$ cat src/rtl/mem_arb_pkg.sv
// Shared defaults and types for the memory-port arbiter.
// Holds the default bus/line geometry and the arbiter state encoding.
package mem_arb_pkg;

    localparam int unsigned ADDR_W_DEF     = 64;
    localparam int unsigned DATA_W_DEF     = 64;
    localparam int unsigned LINE_BEATS_DEF = 8;

    // Arbiter states: idle/grant, I refill read, D line read, D write-back.
    typedef enum logic [1:0] {
        ST_IDLE = 2'd0,
        ST_I_RD = 2'd1,
        ST_D_RD = 2'd2,
        ST_D_WR = 2'd3
    } state_e;

endpackage

$ cat src/rtl/mem_arb_if.sv
// External memory bus between the arbiter (master) and the memory slave.
// Ports carried:
//   m_addr  master->slave  beat byte address
//   m_rd    master->slave  read strobe, held for the whole burst
//   m_wr    master->slave  write strobe, held for the whole burst
//   m_wdata master->slave  write beat data
//   m_rdata slave->master  read beat data
//   m_ack   slave->master  current beat completes this cycle
interface mem_arb_if
    import mem_arb_pkg::*;
#(
    parameter int unsigned ADDR_W = ADDR_W_DEF,
    parameter int unsigned DATA_W = DATA_W_DEF
);

    logic [ADDR_W-1:0] m_addr;
    logic              m_rd;
    logic              m_wr;
    logic [DATA_W-1:0] m_wdata;
    logic [DATA_W-1:0] m_rdata;
    logic              m_ack;

    modport master (
        output m_addr, m_rd, m_wr, m_wdata,
        input  m_rdata, m_ack
    );

    modport slave (
        input  m_addr, m_rd, m_wr, m_wdata,
        output m_rdata, m_ack
    );

endinterface

$ cat src/rtl/mem_arb_burst_cnt.sv
// Beat counter for one line burst.
// Ports:
//   clk, rst_n  clock, async active-low reset
//   inc_i       advance to the next beat (wraps after the last beat)
//   clr_i       force back to beat 0
//   cnt_o       current beat index
//   last_o      current beat is the final beat of the line
module mem_arb_burst_cnt #(
    parameter int unsigned LINE_BEATS = 8
) (
    input  logic                          clk,
    input  logic                          rst_n,
    input  logic                          inc_i,
    input  logic                          clr_i,
    output logic [$clog2(LINE_BEATS)-1:0] cnt_o,
    output logic                          last_o
);

    localparam int unsigned CNT_W = $clog2(LINE_BEATS);

    logic [CNT_W-1:0] cnt_q;
    logic [CNT_W-1:0] cnt_d;

    // Power-of-two line length, so plain overflow is the wrap to 0.
    always_comb begin
        cnt_d = cnt_q;
        if (clr_i) begin
            cnt_d = '0;
        end else if (inc_i) begin
            cnt_d = cnt_q + CNT_W'(1);
        end
    end

    always_ff @(posedge clk or negedge rst_n) begin
        if (!rst_n) begin
            cnt_q <= '0;
        end else begin
            cnt_q <= cnt_d;
        end
    end

    assign cnt_o  = cnt_q;
    assign last_o = (cnt_q == CNT_W'(LINE_BEATS - 1));

endmodule

$ cat src/rtl/mem_arb.sv
// Arbiter sharing one external memory port between the I-fetch refill
// requester and the D read/write-back requester. Runs fixed-length line
// bursts, round-robins on ties and produces the pipeline stall (busy) flags.
// Ports:
//   clk, rst_n                     clock, async active-low reset
//   i_req/i_addr                   I refill request and line address
//   i_rdata/i_beat/i_done/i_busy   I read data, beat valid, last beat, busy
//   d_rd/d_wr/d_addr/d_wdata       D read / write-back request, address, write data
//   d_rdata/d_beat/d_done          D read data, beat accepted/valid, last beat
//   d_busy_rd/d_busy_wr            D read / write pending or in service
//   mem                            external memory bus (master side)
module mem_arb
    import mem_arb_pkg::*;
#(
    parameter int unsigned ADDR_W     = ADDR_W_DEF,
    parameter int unsigned DATA_W     = DATA_W_DEF,
    parameter int unsigned LINE_BEATS = LINE_BEATS_DEF
) (
    input  logic              clk,
    input  logic              rst_n,
    input  logic              i_req,
    input  logic [ADDR_W-1:0] i_addr,
    output logic [DATA_W-1:0] i_rdata,
    output logic              i_beat,
    output logic              i_done,
    output logic              i_busy,
    input  logic              d_rd,
    input  logic              d_wr,
    input  logic [ADDR_W-1:0] d_addr,
    input  logic [DATA_W-1:0] d_wdata,
    output logic [DATA_W-1:0] d_rdata,
    output logic              d_beat,
    output logic              d_done,
    output logic              d_busy_rd,
    output logic              d_busy_wr,
    mem_arb_if.master         mem
);

    localparam int unsigned CNT_W  = $clog2(LINE_BEATS);
    localparam int unsigned OFF_W  = $clog2(DATA_W / 8);
    localparam int unsigned LINE_W = CNT_W + OFF_W;
    localparam int unsigned BASE_W = ADDR_W - LINE_W;

    state_e            state_q, state_d;
    logic              last_d_q, last_d_d;
    logic [BASE_W-1:0] base_q, base_d;

    logic [CNT_W-1:0]  cnt;
    logic              cnt_last;
    logic              cnt_inc;
    logic              cnt_clr;
    logic              rd_c;
    logic              wr_c;
    logic              i_pend;
    logic              d_pend;

    // Line offset bits of the request addresses are deliberately dropped.
    logic              unused_offsets;
    assign unused_offsets = ^{i_addr[LINE_W-1:0], d_addr[LINE_W-1:0]};

    assign i_pend = i_req;
    assign d_pend = d_rd | d_wr;

    mem_arb_burst_cnt #(
        .LINE_BEATS (LINE_BEATS)
    ) u_cnt (
        .clk    (clk),
        .rst_n  (rst_n),
        .inc_i  (cnt_inc),
        .clr_i  (cnt_clr),
        .cnt_o  (cnt),
        .last_o (cnt_last)
    );

    // State, grant history and latched line base.
    always_ff @(posedge clk or negedge rst_n) begin
        if (!rst_n) begin
            state_q  <= ST_IDLE;
            last_d_q <= 1'b0;
            base_q   <= '0;
        end else begin
            state_q  <= state_d;
            last_d_q <= last_d_d;
            base_q   <= base_d;
        end
    end

    // Grant in IDLE, beat/done pulses and burst termination.
    always_comb begin
        state_d  = state_q;
        last_d_d = last_d_q;
        base_d   = base_q;
        cnt_inc  = 1'b0;
        cnt_clr  = 1'b0;
        rd_c     = 1'b0;
        wr_c     = 1'b0;
        i_beat   = 1'b0;
        i_done   = 1'b0;
        d_beat   = 1'b0;
        d_done   = 1'b0;

        case (state_q)
            ST_IDLE: begin
                cnt_clr = 1'b1;
                // On a tie D wins unless it had the previous grant.
                if (d_pend && (!i_pend || !last_d_q)) begin
                    state_d  = d_wr ? ST_D_WR : ST_D_RD;
                    last_d_d = 1'b1;
                    base_d   = d_addr[ADDR_W-1:LINE_W];
                end else if (i_pend) begin
                    state_d  = ST_I_RD;
                    last_d_d = 1'b0;
                    base_d   = i_addr[ADDR_W-1:LINE_W];
                end
            end
            ST_I_RD: begin
                rd_c = 1'b1;
                if (mem.m_ack) begin
                    cnt_inc = 1'b1;
                    i_beat  = 1'b1;
                    i_done  = cnt_last;
                    if (cnt_last) begin
                        state_d = ST_IDLE;
                    end
                end
            end
            ST_D_RD, ST_D_WR: begin
                rd_c = (state_q == ST_D_RD);
                wr_c = (state_q == ST_D_WR);
                if (mem.m_ack) begin
                    cnt_inc = 1'b1;
                    d_beat  = 1'b1;
                    d_done  = cnt_last;
                    if (cnt_last) begin
                        state_d = ST_IDLE;
                    end
                end
            end
            default: begin
                state_d = ST_IDLE;
            end
        endcase
    end

    assign mem.m_rd    = rd_c;
    assign mem.m_wr    = wr_c;
    assign mem.m_addr  = (rd_c | wr_c) ? {base_q, cnt, {OFF_W{1'b0}}} : '0;
    assign mem.m_wdata = wr_c ? d_wdata : '0;

    assign i_rdata = mem.m_rdata;
    assign d_rdata = mem.m_rdata;

    // Stall flags drop in the done cycle so the pipeline restarts promptly.
    assign i_busy    = i_req & ~i_done;
    assign d_busy_rd = d_rd & ~d_wr & ~d_done;
    assign d_busy_wr = d_wr & ~d_done;

endmodule
$ cat src/flat_wrapper.sv
// flat-port wrapper written by rule: the top's interface ports become plain ports
module mem_arb_flat import mem_arb_pkg::*;
#(
    parameter int unsigned ADDR_W     = ADDR_W_DEF,
    parameter int unsigned DATA_W     = DATA_W_DEF,
    parameter int unsigned LINE_BEATS = LINE_BEATS_DEF
)
  (clk, rst_n, i_req, i_addr, i_rdata, i_beat, i_done, i_busy, d_rd, d_wr, d_addr, d_wdata, d_rdata, d_beat, d_done, d_busy_rd, d_busy_wr, mem_m_addr, mem_m_rd, mem_m_wr, mem_m_wdata, mem_m_rdata, mem_m_ack);
  mem_arb_if #(.ADDR_W(ADDR_W), .DATA_W(DATA_W)) mem_i ();
  input  logic clk;
  input  logic rst_n;
  input  logic i_req;
  input  logic [ADDR_W-1:0] i_addr;
  output logic [DATA_W-1:0] i_rdata;
  output logic i_beat;
  output logic i_done;
  output logic i_busy;
  input  logic d_rd;
  input  logic d_wr;
  input  logic [ADDR_W-1:0] d_addr;
  input  logic [DATA_W-1:0] d_wdata;
  output logic [DATA_W-1:0] d_rdata;
  output logic d_beat;
  output logic d_done;
  output logic d_busy_rd;
  output logic d_busy_wr;
  output wire logic [$bits(mem_i.m_addr)-1:0] mem_m_addr;
  output wire logic [$bits(mem_i.m_rd)-1:0] mem_m_rd;
  output wire logic [$bits(mem_i.m_wr)-1:0] mem_m_wr;
  output wire logic [$bits(mem_i.m_wdata)-1:0] mem_m_wdata;
  input wire logic [$bits(mem_i.m_rdata)-1:0] mem_m_rdata;
  input wire logic [$bits(mem_i.m_ack)-1:0] mem_m_ack;
  assign mem_m_addr = mem_i.m_addr;
  assign mem_m_rd = mem_i.m_rd;
  assign mem_m_wr = mem_i.m_wr;
  assign mem_m_wdata = mem_i.m_wdata;
  assign mem_i.m_rdata = mem_m_rdata;
  assign mem_i.m_ack = mem_m_ack;
  mem_arb #(.ADDR_W(ADDR_W), .DATA_W(DATA_W), .LINE_BEATS(LINE_BEATS)) u_core (.clk(clk), .rst_n(rst_n), .i_req(i_req), .i_addr(i_addr), .i_rdata(i_rdata), .i_beat(i_beat), .i_done(i_done), .i_busy(i_busy), .d_rd(d_rd), .d_wr(d_wr), .d_addr(d_addr), .d_wdata(d_wdata), .d_rdata(d_rdata), .d_beat(d_beat), .d_done(d_done), .d_busy_rd(d_busy_rd), .d_busy_wr(d_busy_wr), .mem(mem_i));
endmodule
$ cat config.mk
export PLATFORM = asap7
export DESIGN_NAME = mem_arb_flat
export DESIGN_NICKNAME = d
export VERILOG_FILES = /design/src/rtl/mem_arb_pkg.sv /design/src/rtl/mem_arb_if.sv /design/src/rtl/mem_arb_burst_cnt.sv /design/src/rtl/mem_arb.sv /design/src/flat_wrapper.sv
export SDC_FILE = /design/constraint.sdc
export NUM_CORES = 1
export LEC_CHECK = 0
export BUFFER_PORTS_ARGS = -buffer_cell BUFx2_ASAP7_75t_R
export CAP_MARGIN = 15
export CORE_AREA = 2 2 18.6 14.7
export CORNER = BC
export CTS_CLUSTER_DIAMETER = 5
export CTS_CLUSTER_SIZE = 14
export DETAILED_ROUTE_END_ITERATION = 10
export DIE_AREA = 0 0 20.6 16.7
export GPL_TIMING_DRIVEN = 0
export PLACE_DENSITY = 0.78
export SYNTH_ARGS = -nofsm -noshare
export SYNTH_HDL_FRONTEND = slang
export SYNTH_SLANG_ARGS = --single-unit
$ cat constraint.sdc
# times in ps, capacitances in fF
create_clock -name clk -period 160 [get_ports clk]
set_input_delay 24 -clock clk [delete_from_list [all_inputs] [get_ports clk]]
set_output_delay 24 -clock clk [all_outputs]
set_load 2 [all_outputs]
$ cat asap7_excerpts/config.mk
# From asap7/config.mk (excerpt)
# The design's config.mk overrides what is set with ?=.
export DONT_USE_CELLS          = *x1p*_ASAP7* *xp*_ASAP7*
export DONT_USE_CELLS          += SDF* ICG*
export IO_PLACER_H             ?= M4
export IO_PLACER_V             ?= M5
export MIN_ROUTING_LAYER       ?= M2
export MIN_CLK_ROUTING_LAYER   ?= M4
export MAX_ROUTING_LAYER       ?= M7
$ cat asap7_excerpts/tech.lef
# From asap7/lef/asap7_tech_1x_201209.lef (excerpt)
LAYER M1
  TYPE ROUTING ;
  DIRECTION VERTICAL ;
  PITCH 0.036 ;
  WIDTH 0.018 ;
END M1
LAYER M2
  TYPE ROUTING ;
  DIRECTION HORIZONTAL ;
  WIDTH 0.018 ;
  PITCH 0.045 0.036 ;
END M2
LAYER M3
  TYPE ROUTING ;
  DIRECTION VERTICAL ;
  PITCH 0.036 ;
  WIDTH 0.018 ;
END M3
LAYER M4
  TYPE ROUTING ;
  DIRECTION HORIZONTAL ;
  PITCH 0.048 ;
  WIDTH 0.024 ;
END M4
LAYER M5
  TYPE ROUTING ;
  DIRECTION VERTICAL ;
  PITCH 0.048 ;
  WIDTH 0.024 ;
END M5
LAYER M6
  TYPE ROUTING ;
  DIRECTION HORIZONTAL ;
  PITCH 0.064 ;
  WIDTH 0.032 ;
END M6
LAYER M7
  TYPE ROUTING ;
  DIRECTION VERTICAL ;
  PITCH 0.064 ;
  WIDTH 0.032 ;
  TYPE ROUTING ;
  DIRECTION VERTICAL ;
END M7
# From asap7/lef/asap7sc7p5t_28_R_1x_220121a.lef (excerpt)
SITE asap7sc7p5t
  CLASS CORE ;
  SIZE 0.054 BY 0.270 ;
END asap7sc7p5t
$ cat asap7_excerpts/setRC.tcl
# From asap7/setRC.tcl (excerpt)
# kohm/um and fF/um, for estimates until the routed wires are extracted.
set_layer_rc -layer M2 -resistance 4.62311E-02 -capacitance 1.84542E-01
set_layer_rc -layer M3 -resistance 3.63251E-02 -capacitance 1.53955E-01
set_layer_rc -layer M4 -resistance 2.03083E-02 -capacitance 1.89434E-01
set_layer_rc -layer M5 -resistance 1.93005E-02 -capacitance 1.71593E-01
set_layer_rc -layer M6 -resistance 1.18619E-02 -capacitance 1.76146E-01
set_layer_rc -layer M7 -resistance 1.25311E-02 -capacitance 1.47030E-01
set_wire_rc -signal -resistance 3.23151E-02 -capacitance 1.73323E-01
set_wire_rc -clock -resistance 5.13971E-02 -capacitance 1.44549E-01
$ cat asap7_excerpts/cells.lib
/* Excerpt of the cell library that the flow read, with its values unchanged. Cells: for some kinds
   of gate, the type with the most instances after synthesis of run 1. It also covers part of the
   worst setup path after layout of run 1. Delay tables are given for some arcs of that path. All
   files have the units and conditions of the first. Everything else is left out. */
/* asap7/lib/NLDM/asap7sc7p5t_AO_RVT_FF_nldm_211120.lib.gz */
library (asap7sc7p5t_AO_RVT_FF_nldm_211120) {
  delay_model : table_lookup;
  capacitive_load_unit (1,ff);
  leakage_power_unit : "1pW";
  time_unit : "1ps";
  voltage_unit : "1V";
  input_threshold_pct_fall : 50;
  input_threshold_pct_rise : 50;
  nom_temperature : 0;
  nom_voltage : 0.77;
  output_threshold_pct_fall : 50;
  output_threshold_pct_rise : 50;
  slew_lower_threshold_pct_fall : 10;
  slew_lower_threshold_pct_rise : 10;
  slew_upper_threshold_pct_fall : 90;
  slew_upper_threshold_pct_rise : 90;
  operating_conditions (PVT_0P77V_0C) {
    process : 1;
    temperature : 0;
    voltage : 0.77;
  }
  cell (AO21x1_ASAP7_75t_R) {
    area : 0.08748;
    leakage_power () {
      value : 82.0151;
    }
    pin (Y) {
      direction : output;
      function : "(A1 * A2) + (B)";
    }
    pin (A1) {
      direction : input;
      capacitance : 0.620008;
    }
    pin (A2) {
      direction : input;
      capacitance : 0.634173;
    }
    pin (B) {
      direction : input;
      capacitance : 0.634463;
    }
  }
}
/* asap7/lib/NLDM/asap7sc7p5t_INVBUF_RVT_FF_nldm_220122.lib.gz */
library (asap7sc7p5t_INVBUF_RVT_FF_nldm_211120) {
  lu_table_template (delay_template_7x7_x1) {
    variable_1 : input_net_transition;
    variable_2 : total_output_net_capacitance;
  }
  cell (BUFx2_ASAP7_75t_R) {
    area : 0.0729;
    leakage_power () {
      value : 86.9786;
    }
    pin (Y) {
      direction : output;
      function : "A";
    }
    pin (A) {
      direction : input;
      capacitance : 0.577042;
    }
  }
  cell (BUFx3_ASAP7_75t_R) {
    area : 0.08748;
    pin (Y) {
      direction : output;
      function : "A";
      timing () {
        related_pin : "A";
        timing_sense : positive_unate;
        timing_type : combinational;
        cell_fall (delay_template_7x7_x1) {
          index_1 ("5, 10, 20, 40, 80, 160, 320");
          index_2 ("1.44, 2.88, 5.76, 11.52, 23.04, 46.08, 92.16");
          values ( \
            "12.1753, 13.7857, 16.5021, 21.2998, 30.376, 48.2728, 83.9723", \
            "13.7892, 15.4008, 18.1104, 22.91, 31.9999, 49.9048, 85.5989", \
            "16.8735, 18.4813, 21.196, 26.0084, 35.091, 52.977, 88.6855", \
            "21.4569, 23.1935, 26.0286, 30.9357, 40.0614, 57.9568, 93.6266", \
            "27.9178, 29.7985, 32.795, 37.8172, 47.0131, 64.9496, 100.498", \
            "36.7644, 38.8452, 42.1467, 47.4446, 56.6964, 74.5096, 110.114", \
            "49.6091, 51.953, 55.6697, 61.3955, 71.0156, 88.8578, 124.479" \
          );
        }
      }
    }
    pin (A) {
      direction : input;
      capacitance : 0.693513;
    }
  }
}
/* asap7/lib/NLDM/asap7sc7p5t_SIMPLE_RVT_FF_nldm_211120.lib.gz */
library (asap7sc7p5t_SIMPLE_RVT_FF_nldm_250407) {
  lu_table_template (delay_template_7x7) {
    variable_1 : input_net_transition;
    variable_2 : total_output_net_capacitance;
  }
  cell (AND2x2_ASAP7_75t_R) {
    area : 0.08748;
    cell_leakage_power : 91.3895;
    leakage_power () {
      value : 91.3895;
    }
    pin (Y) {
      direction : output;
      function : "(A * B)";
    }
    pin (A) {
      direction : input;
      capacitance : 0.565527;
    }
    pin (B) {
      direction : input;
      capacitance : 0.577011;
    }
  }
  cell (AND2x4_ASAP7_75t_R) {
    area : 0.1458;
    pin (Y) {
      direction : output;
      function : "(A * B)";
      timing () {
        related_pin : "B";
        timing_sense : positive_unate;
        timing_type : combinational;
        cell_fall (delay_template_7x7) {
          index_1 ("5, 10, 20, 40, 80, 160, 320");
          index_2 ("2.88, 5.76, 11.52, 23.04, 46.08, 92.16, 184.32");
          values ( \
            "13.4097, 15.6306, 19.4285, 26.3921, 39.9107, 66.7914, 120.504", \
            "15.0591, 17.2763, 21.0805, 28.056, 41.5883, 68.4676, 122.182", \
            "18.1853, 20.4022, 24.2237, 31.2055, 44.7275, 71.606, 125.311", \
            "22.8465, 25.1844, 29.1194, 36.151, 49.6807, 76.5876, 130.276", \
            "29.4255, 31.9446, 36.0334, 43.1891, 56.745, 83.6354, 137.277", \
            "38.9114, 41.6978, 46.0951, 53.4062, 66.9431, 93.8218, 147.538", \
            "52.9285, 56.0654, 60.989, 68.76, 82.4156, 109.209, 162.919" \
          );
        }
      }
    }
    pin (A) {
      direction : input;
      capacitance : 1.12829;
    }
    pin (B) {
      direction : input;
      capacitance : 1.0873;
    }
  }
  cell (NOR2x1_ASAP7_75t_R) {
    area : 0.08748;
    cell_leakage_power : 45.8729;
    leakage_power () {
      value : 45.8729;
    }
    pin (Y) {
      direction : output;
      function : "(!A * !B)";
    }
    pin (A) {
      direction : input;
      capacitance : 1.08944;
    }
    pin (B) {
      direction : input;
      capacitance : 1.10419;
    }
  }
}
/* asap7/lib/NLDM/asap7sc7p5t_SEQ_RVT_FF_nldm_220123.lib */
library (asap7sc7p5t_SEQ_RVT_FF_nldm_220123) {
  lu_table_template (delay_template_7x7) {
    variable_1 : input_net_transition;
    variable_2 : total_output_net_capacitance;
  }
  cell (DFFASRHQNx1_ASAP7_75t_R) {
    area : 0.37908;
    leakage_power () {
      value : 190.671;
    }
    pin (QN) {
      direction : output;
      function : "IQN";
      timing () {
        related_pin : "CLK";
        timing_sense : non_unate;
        timing_type : rising_edge;
        cell_fall (delay_template_7x7) {
          index_1 ("5, 10, 20, 40, 80, 160, 320");
          index_2 ("0.72, 1.44, 2.88, 5.76, 11.52, 23.04, 46.08");
          values ( \
            "36.5224, 40.4407, 46.7566, 56.3899, 71.9257, 99.6584, 153.253", \
            "38.0546, 41.9779, 48.2945, 57.9249, 73.4601, 101.169, 154.744", \
            "40.8568, 44.7739, 51.0991, 60.73, 76.2625, 103.966, 157.508", \
            "45.0069, 48.9207, 55.2367, 64.8754, 80.4174, 108.155, 161.747", \
            "50.5199, 54.4289, 60.7485, 70.3828, 85.9414, 113.695, 167.257", \
            "57.7569, 61.6462, 67.9493, 77.5765, 93.1119, 120.851, 174.49", \
            "66.8251, 70.6945, 76.9778, 86.5942, 102.135, 129.85, 183.41" \
          );
        }
      }
    }
    pin (CLK) {
      direction : input;
      capacitance : 0.503152;
    }
    pin (D) {
      direction : input;
      capacitance : 0.623429;
    }
    pin (RESETN) {
      direction : input;
      capacitance : 0.802909;
    }
    pin (SETN) {
      direction : input;
      capacitance : 1.16446;
    }
    ff (IQN,IQNN) {
      clear : "!SETN";
      clocked_on : "CLK";
      next_state : "!D";
      preset : "!RESETN";
    }
  }
}
# --- Word-level counts from Yosys, hierarchy flattened ---
# Index checks and enable logic that the tools add are counted.
op_classes:
  n_reduce_logical: 11
  add_sub_neg: 1
  eq_ne: 7
  bitwise_logic: 9
  mux: 24
op_table:
  columns: ["cell", "n"]
  rows:
  - ["2-to-1 mux 64 bit", 2]
  - ["2-to-1 mux 58 bit", 2]
  - ["2-to-1 mux 1 bit", 12]
  - ["2-to-1 mux 2 bit", 4]
  - ["2-to-1 mux 3 bit", 2]
  - ["bitwise AND 1 bit", 4]
  - ["== test 2 bit (second input constant)", 2]
  - ["inequality test 2 x 1 -> 1 bit (second input constant)", 2]
  - ["case mux 2 bit (2 select lines)", 1]
  - ["nonzero test 2 bit", 2]
  - ["adder 3 x 1 -> 3 bit (second input constant)", 1]
  - ["== test 3 bit (second input constant)", 1]
  - ["inequality test 3 x 2 -> 1 bit (second input constant)", 1]
  - ["inverter 1 bit", 3]
  - ["AND reduction 3 bit", 1]
  - ["OR reduction 3 bit", 1]
  - ["== test 2 x 1 -> 1 bit (second input constant)", 1]
  - ["zero test 1 bit", 2]
  - ["zero test 2 bit", 1]
  - ["OR 1 bit", 2]
  - ["case mux 1 bit (2 select lines)", 1]
  - ["AND reduction 2 bit", 1]
  - ["OR reduction 2 bit", 1]
  - ["logical AND 1 bit", 1]
  - ["logical OR 1 bit", 1]
word_totals:
  inputBits: 262
  reg_bits: 64
  wordCells: 56
  output_inout_bits: 265

# --- Depth between registers and ports, before layout ---
# Gate-level depths: netlist of run 1.
depth:
  ltp_word: 5
  ltp_mapped: 7
  ltp_nobuf: 4

# --- Hierarchy ---
# A second synthesis of run 1 with hierarchy kept.
unflattened:
  cells_unflattened: 647
  hier_area_um2: 75.174
by_module_without_submodules:
  columns: ["mod", "n_inst", "area_each_um2", "cells_per_inst", "seq_area_each_um2"]
  rows:
  - ["mem_arb", 1, 72.696, 629, 23.124]
  - ["mem_arb_burst_cnt", 1, 2.479, 18, 1.137]

# --- Worst setup path after synthesis of run 1 ---
# No wires, ideal clock.
synth_path:
  kind: "flip-flop to output port"
  start: "register u_core.state_q[1]"
  end: "output port mem_m_addr[10]"
  setup_slack_ps: -9.1
  arrival_ps: 145.1
  required_ps: 136.0
  stages_incl_launch_ff: 6
  path_buffers: 3
  path_cell_list: "DFFASRHQNx1 > BUFx2 > AND2x2 > BUFx2 > BUFx2 > NOR2x1"
synth_between:
  elab_chain_cells: 5
  elab_cells_between_ends: 8
  classes_between: "3 x eq/ne; 3 x mux; 1 x bitwise; 1 x reduce/logical"
synth_lines:
  columns: ["item", "line", "text"]
  rows:
  - ["start, declared", "mem_arb.sv:44", "state_e state_q, state_d;"]
  - ["start signal, assigned", "mem_arb.sv:82", "state_q <= state_d;"]
  - ["== test 2 bit (on tied branches)", "mem_arb.sv:102, mem_arb.sv:129, mem_arb.sv:128", null]
  - ["OR reduction 2 bit", "mem_arb.sv:102", "case (state_q)"]
  - ["case mux 1 bit (2 select lines) or 2-to-1 mux 1 bit (tied branches)", "mem_arb.sv:102", null]
  - ["OR 1 bit *", "mem_arb.sv:147", "assign mem.m_addr = (rd_c | wr_c) ? {base_q, cnt, {OFF_W{1'b0}}} : '0;"]
  - ["2-to-1 mux 64 bit *", "mem_arb.sv:147", null]
  - ["end, declared", "flat_wrapper.sv:27", "output wire logic [$bits(mem_i.m_addr)-1:0] mem_m_addr;"]
# Mark *: on every way between the ends. The rest lies on a longest branch, timed or not.

# --- Final worst setup path of run 1 ---
layout_path:
  start: "register u_core.state_q[0]"
  end: "output port mem_m_addr[60]"
# Same word-level chain as after synthesis.

# --- Cells and area after synthesis of run 1, for the excerpt's cell types ---
synth_cells_by_type:
  columns: ["cell", "n", "area_um2"]
  rows:
  - ["BUFx2", 175, 12.758]
  - ["NOR2x1", 67, 5.861]
  - ["AND2x2", 66, 5.774]
  - ["DFFASRHQNx1", 64, 24.261]
  - ["AO21x1", 61, 5.336]
  - ["BUFx3", 7, 0.612]
  - ["types not in the excerpt (16)", 202, 20.441]
  - ["all cells", 642, 75.043]

# --- Cell delays on the worst setup path of the routed design of run 1 ---
# Extracted parasitics: loads include the wires, and delays are computed at the effective capacitance, not at the whole load.
layout_launch:
  kind: "flip-flop to output port"
  launch_clock_arrival_ps: 46.4
layout_path_arcs:
  columns: ["cell", "pins", "edges", "input_wire_delay_ps", "input_transition_ps", "load_fF", "cell_delay_ps"]
  rows:
  - ["DFFASRHQNx1", "CLK -> QN", "rise -> fall", 0.0, 15.9, 1.53, 44.0]
  - ["BUFx3", "A -> Y", "fall -> fall", 0.1, 19.6, 2.16, 17.5]
  - ["AND2x4", "B -> Y", "fall -> fall", 0.2, 7.4, 3.91, 14.8]
  - ["BUFx12f", "A -> Y", "fall -> fall", 0.5, 8.9, 8.15, 13.8]
  - ["BUFx6f", "A -> Y", "fall -> fall", 1.2, 8.9, 5.76, 14.2]
  - ["BUFx12f", "A -> Y", "fall -> fall", 0.8, 9.1, 14.02, 14.0]
  - ["NOR2x1", "B -> Y", "fall -> rise", 5.2, 19.8, 0.95, 9.9]
  - ["BUFx3", "A -> Y", "rise -> rise", 0.1, 12.6, 2.50, 15.0]
layout_path_end:
  arrival_ps: 198.0
  required_ps: 136.0
  setup_slack_ps: -62.0

==> flow_summary_export.csv, run 1 <==
group,metric,value,unit
worst_setup_path,crit_chain,"BUFx3 > AND2x4 > BUFx12f > BUFx6f > BUFx12f > NOR2x1 > BUFx3",
final_layout,layout_commonest_cell,"BUFx2",
route,drc_errors,0,
floorplanning,initial_core_util,36.6,%
sta,rsz0062_at_grt,"true",
sta,final.setup.worst_slack,-62.0,ps
sta,max_freq,4500,MHz
placed_design,place_area,113,um^2
worst_setup_path,r2r-end,"u_core.base_q[45]$_DFFE_PN0P_",
worst_setup_path,crit_type,"reg2out",
sta,clock_skew,2.40,ps
route,wl_per_cell,2.85,um
worst_setup_path,crit_cells,7,
worst_setup_path,cp_top_family,"buffers and inverters",
clock_network,clock-sinks,64,
worst_setup_path,r2r_slack,-36,ps
yosys,netlist_instances,642,
yosys,synth_seq_cells,64,
placed_design,dp_hpwl,2.95,mm
floorplanning,die-area,344,um^2
clock_network,cts_max_level,3,
worst_setup_path,crit_required,136,ps
worst_setup_path,startpoint_type,"flip-flop",
route,drt_iter0_markers,188,
clock_network,clk_path_buf_depth,2,
job,maxCapViolations,0,
grt,grt_overflow_total,0,
final_layout,num_antenna_cells,0,
route,routed_wl,3.75,mm
final_layout,nFillCells,1100,
sta,max-slew-margin-rel,22.2,%
worst_setup_path,path_buf_inv,5,
clock_network,root_buffer,"BUFx4",
outcome,violations,"negative setup slack",
yosys,syn_avg_cell_area,0.117,um^2
sta,period_minus_slack,222,ps
floorplanning,die_y,16.7,um
placed_design,io_buffer_count,447,
worst_setup_path,reg2reg_from,"u_core.state_q[0]$_DFFE_PN0P_",
clock_network,cts_tree,"done",
yosys,yosys.cell_types.count,22,
route,drt-vias-per-instance,6.49,
final_layout,layout_common_cells,"BUFx2 (489), BUFx3 (88), BUFx6f (84)",
yosys,syn-cell-area,75.0,um^2
clock_network,cts-buffers-inserted,9,
placed_design,gp_congestion,0.576,
sta,hold_viol,0,
grt,grt_max_degree,65,
worst_setup_path,reg2reg_depth,9,
clock_network,clk_latency,47,ps
yosys,yosysSeqAreaShare,32.3,%
sta,finalMaxSlewViolations,0,
worst_setup_path,cp.arrival,198,ps
clock_network,path_clk_slew,18,ps
grt,grt_usage,12.2,%
hold_path,hold_path_depth,3,
final_layout,design_area,135,um^2
worst_setup_path,critPathSlowestCell,"DFFASRHQNx1",
floorplanning,io_pins,527,
sta,holdWs,2.40,ps
route,firstDrtPassIters,4,
worst_setup_path,critical_path_peak_fanout,10,
pwr,p_per_area,51400,mW/mm^2
worst_setup_path,slowest_delay,44,ps
hold_path,hold_start,"i_addr[43]",
pwr,ir_drop,31.2,mV
floorplanning,core_area,205,um^2
floorplanning,rows,46,
route,antenna_left,0,
sta,tightestPinTransition,249,ps
final_layout,nets,1481,
grt,grt_pass1_vias,7725,
yosys,yosysWarnings,1,
worst_setup_path,endpoint_kind,"output port",
route,num_vias,8541,
outcome,status,"finished with violations",
floorplanning,die_w,20.6,um
grt,grt_pass1_wl,5.14,mm
sta,fin_crit_sh,139,%
final_layout,areaGrowthSynthToFinish,80.4,%
hold_path,hold_path.class,"in2reg",
pwr,leakage,92.1,nW
sta,setup_violations,193,
hold_path,hold_path_end,"u_core.base_q[37]$_DFFE_PN0P_",
final_layout,layout-drive-gt1-share,77.0,%
## area by class of cell
cell class | instances | area (um^2) | area share (%)
tap | 92 | 2.68 | 1.98
clock buffer | 12 | 1.40 | 1.03
clock inverter | 4 | 0.321 | 0.237
tie | 67 | 2.93 | 2.16
sequential | 64 | 24.3 | 17.9
timing repair buffer | 500 | 44.2 | 32.6
multi-input combinational | 386 | 41.6 | 30.7
inverter | 7 | 0.365 | 0.269
buffer | 184 | 17.6 | 13.0
## sequential cells by signal, summed over array words and instances, names as in the netlist
name,flops
u_core.base_q,58
u_core.u_cnt.cnt_o,3
u_core.last_d_q,1
u_core.state_q,2
## synthesized netlist by cell type
cell type | number | area share (%)
INVx1 | 7 | 0.41
AND3x1 | 1 | 0.12
OR4x1 | 1 | 0.14
BUFx3 | 7 | 0.82
XOR2x2 | 1 | 0.21
BUFx2 | 175 | 17
TIEHIx1 | 1 | 0.058
TIELOx1 | 1 | 0.058
OA211x2 | 60 | 9.3
NOR2x1 | 67 | 7.8
XNOR2x2 | 1 | 0.21
DFFASRHQNx1 | 64 | 32
OAI21x1 | 3 | 0.47
OA21x2 | 59 | 8.0
BUFx6f | 2 | 0.39
AND2x2 | 66 | 7.7
NAND2x1 | 60 | 7.0
NOR3x1 | 1 | 0.21
OR2x2 | 1 | 0.12
AO22x1 | 2 | 0.35
AO21x1 | 61 | 7.1
AOI21x1 | 1 | 0.16
## layer usage
| layer | part of all wire, % | wire length, um | global-route usage, % | vias up |
|---|---|---|---|---|
| M4 | 17 | 651 | 8.93 | 329 |
| M6 | 0 | 0 | 0 | 0 |
| M1 | - | - | - | 3076 |
| M5 | 11 | 429 | 7.79 | 4 |
| M2 | 30 | 1130 | 23.3 | 4183 |
| M3 | 41 | 1540 | 20.8 | 949 |
| M7 | 0 | 0 | 0 | - |
## through the flow
| step | std cells | setup TNS (ps) | setup WS (ps) | utilization, % | total power, W |
|---|---|---|---|---|---|
| after global routing | 1316 | -10596 | -69.3 | 66.0 | 0.00718 |
| after detailed placement | 1246 | -3983 | -36.2 | 55.3 | 0.00491 |
| final | 1316 | -9010 | -62.0 | 66.0 | 0.00695 |
| after floorplan | 707 | -393 | -3.75 | - | 0.00373 |
| after CTS | 1304 | -8018 | -58.9 | 63.1 | 0.00653 |
| after global placement | 1246 | -3881 | -36.2 | 55.3 | 0.00489 |
## timing repair
action	CTS	global route
hold endpoints to repair	1	9
pin swaps	7	14
setup endpoints to repair	192	193
hold buffers	1	9
setup buffers	22	4
cloned	19	1
gates resized for setup	303	109
## power breakdown
part | total (W) | internal [W] | switching (W)
combinational | 0.00505 | 0.00299 | 0.00206
clock | 0.000461 | 0.000225 | 0.000236
sequential | 0.00144 | 0.00110 | 0.000345
## tightest hold or removal path: stages
cell and delay [ps]:
BUFx2 10, AO21x1 14, OA21x2 16
## kinds of logic (layout without fill, tap and decap cells)
group,count (synthesis),in the layout,synth area share [%]
xor+xnor,2,2,0.427
other cells,2,67,0.117
buf+inv,191,707,18.6
flops,64,64,32.3
simple gates,197,197,23.1
compound gates,186,187,25.4
## worst max-delay path by stage
stage	end	startpoint
6_report	mem_m_addr[60]	u_core.state_q[0]$_DFFE_PN0P_
5_1_grt	mem_m_addr[35]	u_core.state_q[0]$_DFFE_PN0P_
4_1_cts	mem_m_addr[30]	u_core.state_q[0]$_DFFE_PN0P_
3_5_place_dp	mem_m_addr[44]	u_core.state_q[0]$_DFFE_PN0P_
3_3_place_gp	mem_m_addr[44]	u_core.state_q[0]$_DFFE_PN0P_
2_1_floorplan	u_core.base_q[20]$_DFFE_PN0P_	u_core.state_q[0]$_DFFE_PN0P_
Note: power is estimated with default switching activity, not from simulation.
==> inputs of run 2 (changes only) <==
--- a/config.mk
+++ b/config.mk
@@ -14,7 +14,7 @@
 export DETAILED_ROUTE_END_ITERATION = 10
 export DIE_AREA = 0 0 20.6 16.7
 export GPL_TIMING_DRIVEN = 0
-export PLACE_DENSITY = 0.78
+export PLACE_DENSITY = 0.85
 export SYNTH_ARGS = -nofsm -noshare
 export SYNTH_HDL_FRONTEND = slang
 export SYNTH_SLANG_ARGS = --single-unit
==> run 2 against run 1 <==
Compared with the run above:
- the flow still finishes with violations (negative setup slack)
- combinational power is 4% higher
- routed wire length is 4.8% higher
- setup slack better by 5.7 ps
- hold slack worse by 0.57 ps
- maximum frequency is 2.6% higher
- critical path depth is 1 lower
- clock skew is 0.076 ps higher
- core utilization is 0.96 points higher
- register-to-register slack hardly changed
- clock power hardly changed
- cell count is 1.3% higher
- first-iteration DRC count is 27% lower
- critical endpoint is now mem_m_addr[32]
==> flow_summary_export.csv, run 2 (synthesis results as in run 1) <==
group,metric,value,unit
outcome,status,"finished with violations",
outcome,violations,"negative setup slack",
route,antenna_left,0,
grt,grt_usage,12.2,%
final_layout,layout_common_cells,"BUFx2 (505), BUFx6f (97), BUFx3 (73)",
clock_network,cts_tree,"done",
grt,grt_pass1_vias,7804,
floorplanning,rows,46,
route,drc_errors,0,
sta,max-slew-margin-rel,31.9,%
clock_network,cts-buffers-inserted,9,
grt,grt_max_degree,65,
worst_setup_path,crit_type,"reg2out",
grt,grt_pass1_wl,5.13,mm
route,drt-vias-per-instance,6.71,
sta,period_minus_slack,216,ps
final_layout,design_area,137,um^2
clock_network,clock-sinks,64,
floorplanning,die_y,16.7,um
sta,final.setup.worst_slack,-56.3,ps
worst_setup_path,critical_path_peak_fanout,5,
sta,hold_viol,0,
job,maxCapViolations,0,
pwr,leakage,91.2,nW
floorplanning,initial_core_util,36.6,%
final_layout,num_antenna_cells,0,
worst_setup_path,crit_required,136,ps
hold_path,hold_start,"i_addr[53]",
clock_network,clk_latency,48,ps
grt,grt_overflow_total,0,
worst_setup_path,cp.arrival,192,ps
floorplanning,die_w,20.6,um
hold_path,hold_path.class,"in2reg",
final_layout,top_register,"u_core.base_q",
worst_setup_path,endpoint_kind,"output port",
clock_network,cts_max_level,3,
placed_design,place_area,113,um^2
final_layout,largest_register_ffs,58,
worst_setup_path,reg2reg_depth,8,
worst_setup_path,crit_chain,"BUFx3 > AND2x4 > BUFx12f > BUFx12f > NOR2x1 > BUFx3",
sta,holdWs,1.83,ps
sta,fin_tns_setup,-8404,ps
clock_network,root_buffer,"BUFx4",
worst_setup_path,reg2reg_from,"u_core.state_q[0]$_DFFE_PN0P_",
final_layout,final_util,66.9,%
floorplanning,die-area,344,um^2
sta,setup_violations,193,
worst_setup_path,r2r-end,"u_core.base_q[35]$_DFFE_PN0P_",
worst_setup_path,r2r_slack,-35,ps
sta,finalMaxSlewViolations,0,
route,num_vias,8951,
route,drt_iter0_markers,138,
sta,tightestPinTransition,218,ps
worst_setup_path,critPathSlowestCell,"DFFASRHQNx1",
final_layout,nets,1498,
sta,clock_skew,2.47,ps
sta,fin_crit_sh,135,%
placed_design,dp_hpwl,2.98,mm
clock_network,path_clk_slew,19,ps
pwr,p_per_area,51900,mW/mm^2
pwr,ir_drop,27.4,mV
worst_setup_path,startpoint_type,"flip-flop",
sta,rsz0062_at_grt,"true",
floorplanning,core_area,205,um^2
worst_setup_path,slowest_delay,44,ps
route,firstDrtPassIters,6,
final_layout,layout_commonest_cell,"BUFx2",
placed_design,io_buffer_count,447,
sta,max_freq,4620,MHz
hold_path,hold_path_depth,3,
placed_design,gp_congestion,0.572,
route,routed_wl,3.93,mm
floorplanning,io_pins,527,
final_layout,layout-drive-gt1-share,76.7,%
route,wl_per_cell,2.95,um
clock_network,clk_path_buf_depth,2,
hold_path,hold_path_end,"u_core.base_q[47]$_DFFE_PN0P_",
final_layout,areaGrowthSynthToFinish,83.0,%
## run 2: changes by cell type in the layout (fill, tap and decap cells not counted), moves of 13 or more
cell     previous run  this run
BUFx2             489       505
BUFx3              88        73
BUFx6f             84        97
NAND2x1            33        60
NAND2x2            27         0
NOR2x1             43        23
NOR2x2             24        44
## run 2: layer usage
metal	track usage (%)	wire length, um
M2	22.1	1160
M3	21.8	1710
M4	9.04	635
M5	7.92	426
M6	0	0
M7	0	0
## run 2: area by class of cell
cell class | count | area [um^2]
repair buffers | 517 | 46.8
multi-input cells | 386 | 41.8
flip-flops and latches | 64 | 24.3
clock inverters | 5 | 0.481
inverters | 7 | 0.379
clock buffers | 11 | 1.22
well taps | 92 | 2.68
plain buffers | 184 | 16.9
tie cells | 67 | 2.93
fillers | 959 | 67.9
## run 2: worst max-delay path: cells and delay by family, from the launching register on
| family | cells | cell delay (ps) |
|---|---|---|
| buffers and inverters | 4 | 65 |
| flip-flops | 1 | 44 |
| AND/OR/NAND/NOR | 2 | 27 |
## run 2: worst max-delay path by stage
stage	cells past startpoint	from	slack, ps	end
after detailed placement	5	u_core.state_q[0]$_DFFE_PN0P_	-33	mem_m_addr[46]
final	6	u_core.state_q[0]$_DFFE_PN0P_	-56	mem_m_addr[32]
after floorplan	5	u_core.state_q[0]$_DFFE_PN0P_	-4	u_core.base_q[20]$_DFFE_PN0P_
after CTS	6	u_core.state_q[0]$_DFFE_PN0P_	-53	mem_m_addr[18]
after global routing	6	u_core.state_q[0]$_DFFE_PN0P_	-64	mem_m_wdata[9]
after global placement	5	u_core.state_q[0]$_DFFE_PN0P_	-33	mem_m_addr[46]
## run 2: through the flow
stage          std cells  setup slack, ps  total power (W)
6_report            1333            -56.3          0.00713
5_1_grt             1333            -64.2          0.00732
4_1_cts             1299            -52.5          0.00628
3_5_place_dp        1246            -33.1          0.00490
3_3_place_gp        1246            -33.5          0.00487
2_1_floorplan        707            -3.75          0.00373
## run 2: where the power goes
part | switching (W) | internal, W | total [W]
Clock | 0.000257 | 0.000207 | 0.000464
Sequential | 0.000335 | 0.00109 | 0.00143
Combinational | 0.00212 | 0.00311 | 0.00524
## run 2: repair_timing
item | 4_1_cts | 5_1_grt
gates resized for setup | 274 | 168
gates cloned | 12 | 5
pin swaps | 7 | 27
hold buffers | 11 | 27
endpoints found under the hold margin | 11 | 27
setup buffers | 14 | 5
setup endpoints to repair | 192 | 193
==> inputs of run 3 (changes only) <==
--- a/config.mk
+++ b/config.mk
@@ -7,14 +7,14 @@
 export LEC_CHECK = 0
 export BUFFER_PORTS_ARGS = -buffer_cell BUFx2_ASAP7_75t_R
 export CAP_MARGIN = 15
-export CORE_AREA = 2 2 18.6 14.7
+export CORE_AREA = 2 2 19.1 15
 export CORNER = BC
 export CTS_CLUSTER_DIAMETER = 5
 export CTS_CLUSTER_SIZE = 14
 export DETAILED_ROUTE_END_ITERATION = 10
-export DIE_AREA = 0 0 20.6 16.7
+export DIE_AREA = 0 0 21.1 17
 export GPL_TIMING_DRIVEN = 0
-export PLACE_DENSITY = 0.85
+export PLACE_DENSITY = 0.82
 export SYNTH_ARGS = -nofsm -noshare
 export SYNTH_HDL_FRONTEND = slang
 export SYNTH_SLANG_ARGS = --single-unit
==> run 3 against run 2 <==
Compared with the run above:
- the flow still finishes with violations (negative setup slack)
- global-route usage shrank 0.90 points
- routed wire length shrank 9.2%
- hold slack gained 0.22 ps
- clock skew shrank 0.34 ps
- clock power grew 9.3%
- flip-flop and latch count is the same
- combinational power shrank 16%
- power shrank 11%
- largest power group unchanged
==> flow_summary_export.csv, run 3 (synthesis results as in run 1) <==
group,metric,value,unit
sta,max_freq,4620,MHz
final_layout,final_cells,1306,
final_layout,seq_area,24.3,um^2
grt,use_m4,8.68,%
final_layout,nFillCells,1127,
clock_network,clock-sinks,64,
worst_setup_path,slowest_delay,42,ps
placed_design,dp_hpwl,2.94,mm
route,drc_errors,0,
final_layout,layout_commonest_cell,"BUFx2",
worst_setup_path,critPathSlowestCell,"DFFASRHQNx1",
grt,grt_pass1_wl,4.94,mm
grt,grtUsagem2,20.3,%
grt,grt_use_m3,19.5,%
worst_setup_path,crit_chain,"BUFx3 > AND2x4 > BUFx12f > BUFx12f > NOR2x1 > BUFx3",
worst_setup_path,path_buf_inv,4,
sta,fin_tns_setup,-8357,ps
hold_path,hold_start,"i_addr[33]",
worst_setup_path,critical_path_peak_fanout,10,
floorplanning,die_w,21.1,um
final_layout,areaGrowthSynthToFinish,69.8,%
floorplanning,initial_core_util,34.8,%
sta,tightestPinTransition,233,ps
floorplanning,core_area,216,um^2
floorplanning,die_y,17,um
floorplanning,die-area,359,um^2
final_layout,num_antenna_cells,0,
placed_design,io_buffer_count,447,
clock_network,cts_max_level,3,
route,drt_iter0_markers,196,
clock_network,cts_tree,"done",
final_layout,largest_register_ffs,58,
worst_setup_path,crit_type,"reg2out",
final_layout,multi_input_area,39.5,um^2
sta,max-slew-margin-rel,27.2,%
route,drt-vias-per-instance,6.39,
worst_setup_path,reg2reg_depth,9,
sta,holdWs,2.05,ps
route,firstDrtPassIters,4,
worst_setup_path,r2r_slack,-41,ps
sta,finalMaxSlewViolations,0,
sta,rsz0062_at_grt,"true",
final_layout,final_util,59.0,%
clock_network,path_clk_slew,17,ps
placed_design,place_area,113,um^2
hold_path,hold_path_end,"u_core.base_q[27]$_DFFE_PN0P_",
floorplanning,io_pins,527,
placed_design,gp_congestion,0.593,
sta,hold_viol,0,
route,antenna_left,0,
final_layout,layout-drive-gt1-share,76.1,%
final_layout,top_register,"u_core.base_q",
final_layout,design_area,127,um^2
clock_network,root_buffer,"BUFx4",
outcome,violations,"negative setup slack",
final_layout,nets,1470,
worst_setup_path,cp_top_family,"buffers and inverters",
worst_setup_path,r2r-end,"u_core.base_q[19]$_DFFE_PN0P_",
grt,grt_overflow_total,0,
grt,grt_pass1_vias,7549,
route,num_vias,8350,
grt,grt_max_degree,65,
route,wl_per_cell,2.73,um
floorplanning,rows,47,
clock_network,clk_latency,47,ps
worst_setup_path,reg2reg_from,"u_core.state_q[1]$_DFFE_PN0P_",
worst_setup_path,crit_required,136,ps
job,maxCapViolations,0,
sta,clock_skew,2.13,ps
sta,final.setup.worst_slack,-56.3,ps
pwr,ir_drop,11.8,mV
route,routed_wl,3.57,mm
final_layout,layout_common_cells,"BUFx2 (565), AND2x2 (65), DFFASRHQNx1 (64), TIEHIx1 (64), AO21x1 (61)",
sta,fin_crit_sh,135,%
worst_setup_path,endpoint_kind,"output port",
clock_network,cts-buffers-inserted,9,
sta,setup_violations,193,
placed_design,place_inst,1248,
hold_path,hold_path.class,"in2reg",
grt,grt-busiest-layer,"M2",
worst_setup_path,startpoint_type,"flip-flop",
sta,period_minus_slack,216,ps
grt,grt_usage,11.3,%
worst_setup_path,cp.arrival,192,ps
clock_network,clk_path_buf_depth,2,
hold_path,hold_path_depth,3,
pwr,leakage,80.8,nW
pwr,p_per_area,49600,mW/mm^2
outcome,status,"finished with violations",
## run 3: cell type report
cell class                      count  share of cell area [%]
Tie cell                           67                    2.30
Clock buffer                       12                    1.27
Inverter                            7                   0.252
Sequential cell                    64                    19.0
Timing Repair Buffer              489                    30.9
Clock inverter                      3                   0.206
Tap cell                           94                    2.15
Multi-Input combinational cell    386                    31.0
Buffer                            184                    12.9
## run 3: report_power, final
group / total, W / switching, W / internal, W
clock network: 0.000507 / 0.000235 / 0.000271
registers: 0.00143 / 0.000339 / 0.00110
logic: 0.00438 / 0.00189 / 0.00249
## run 3: per-layer routing
| metal | routed length [um] | vias up |
|---|---|---|
| M7 | 0 | - |
| M6 | 0 | 0 |
| M5 | 488 | 2 |
| M4 | 628 | 360 |
| M3 | 1420 | 879 |
| M2 | 1030 | 4055 |
| M1 | - | 3054 |
## run 3: how the worst max path moves through the flow
stage / startpoint / to / slack, ps / cells after the start
floorplan: u_core.state_q[0]$_DFFE_PN0P_ / u_core.base_q[20]$_DFFE_PN0P_ / -4 / 5
global placement: u_core.state_q[0]$_DFFE_PN0P_ / mem_m_addr[59] / -35 / 5
detailed placement: u_core.state_q[0]$_DFFE_PN0P_ / mem_m_addr[59] / -34 / 5
CTS: u_core.state_q[0]$_DFFE_PN0P_ / mem_m_addr[32] / -53 / 6
global route: u_core.state_q[1]$_DFFE_PN0P_ / mem_m_addr[42] / -62 / 6
finish: u_core.state_q[1]$_DFFE_PN0P_ / mem_m_addr[18] / -56 / 6
## run 3: stage by stage
stage / total power [W] / setup slack (ps)
after floorplan: 0.00373 / -3.75
after global placement: 0.00488 / -35.1
after detailed placement: 0.00490 / -34.5
after CTS: 0.00601 / -52.6
after global routing: 0.00654 / -61.7
final: 0.00633 / -56.3
## run 3: worst min-delay path, stage by stage
cell and delay [ps]:
BUFx2 11, AO21x1 13, OA21x2 16
## run 3: repair_timing
| action | CTS | global route |
|---|---|---|
| endpoints found under the setup margin | 192 | 195 |
| hold buffers | 1 | 10 |
| setup buffers | 16 | 2 |
| hold endpoints to repair | 1 | 10 |
| pin swaps | 6 | 0 |
| gates cloned | 13 | 2 |
| gates resized for setup | 148 | 62 |
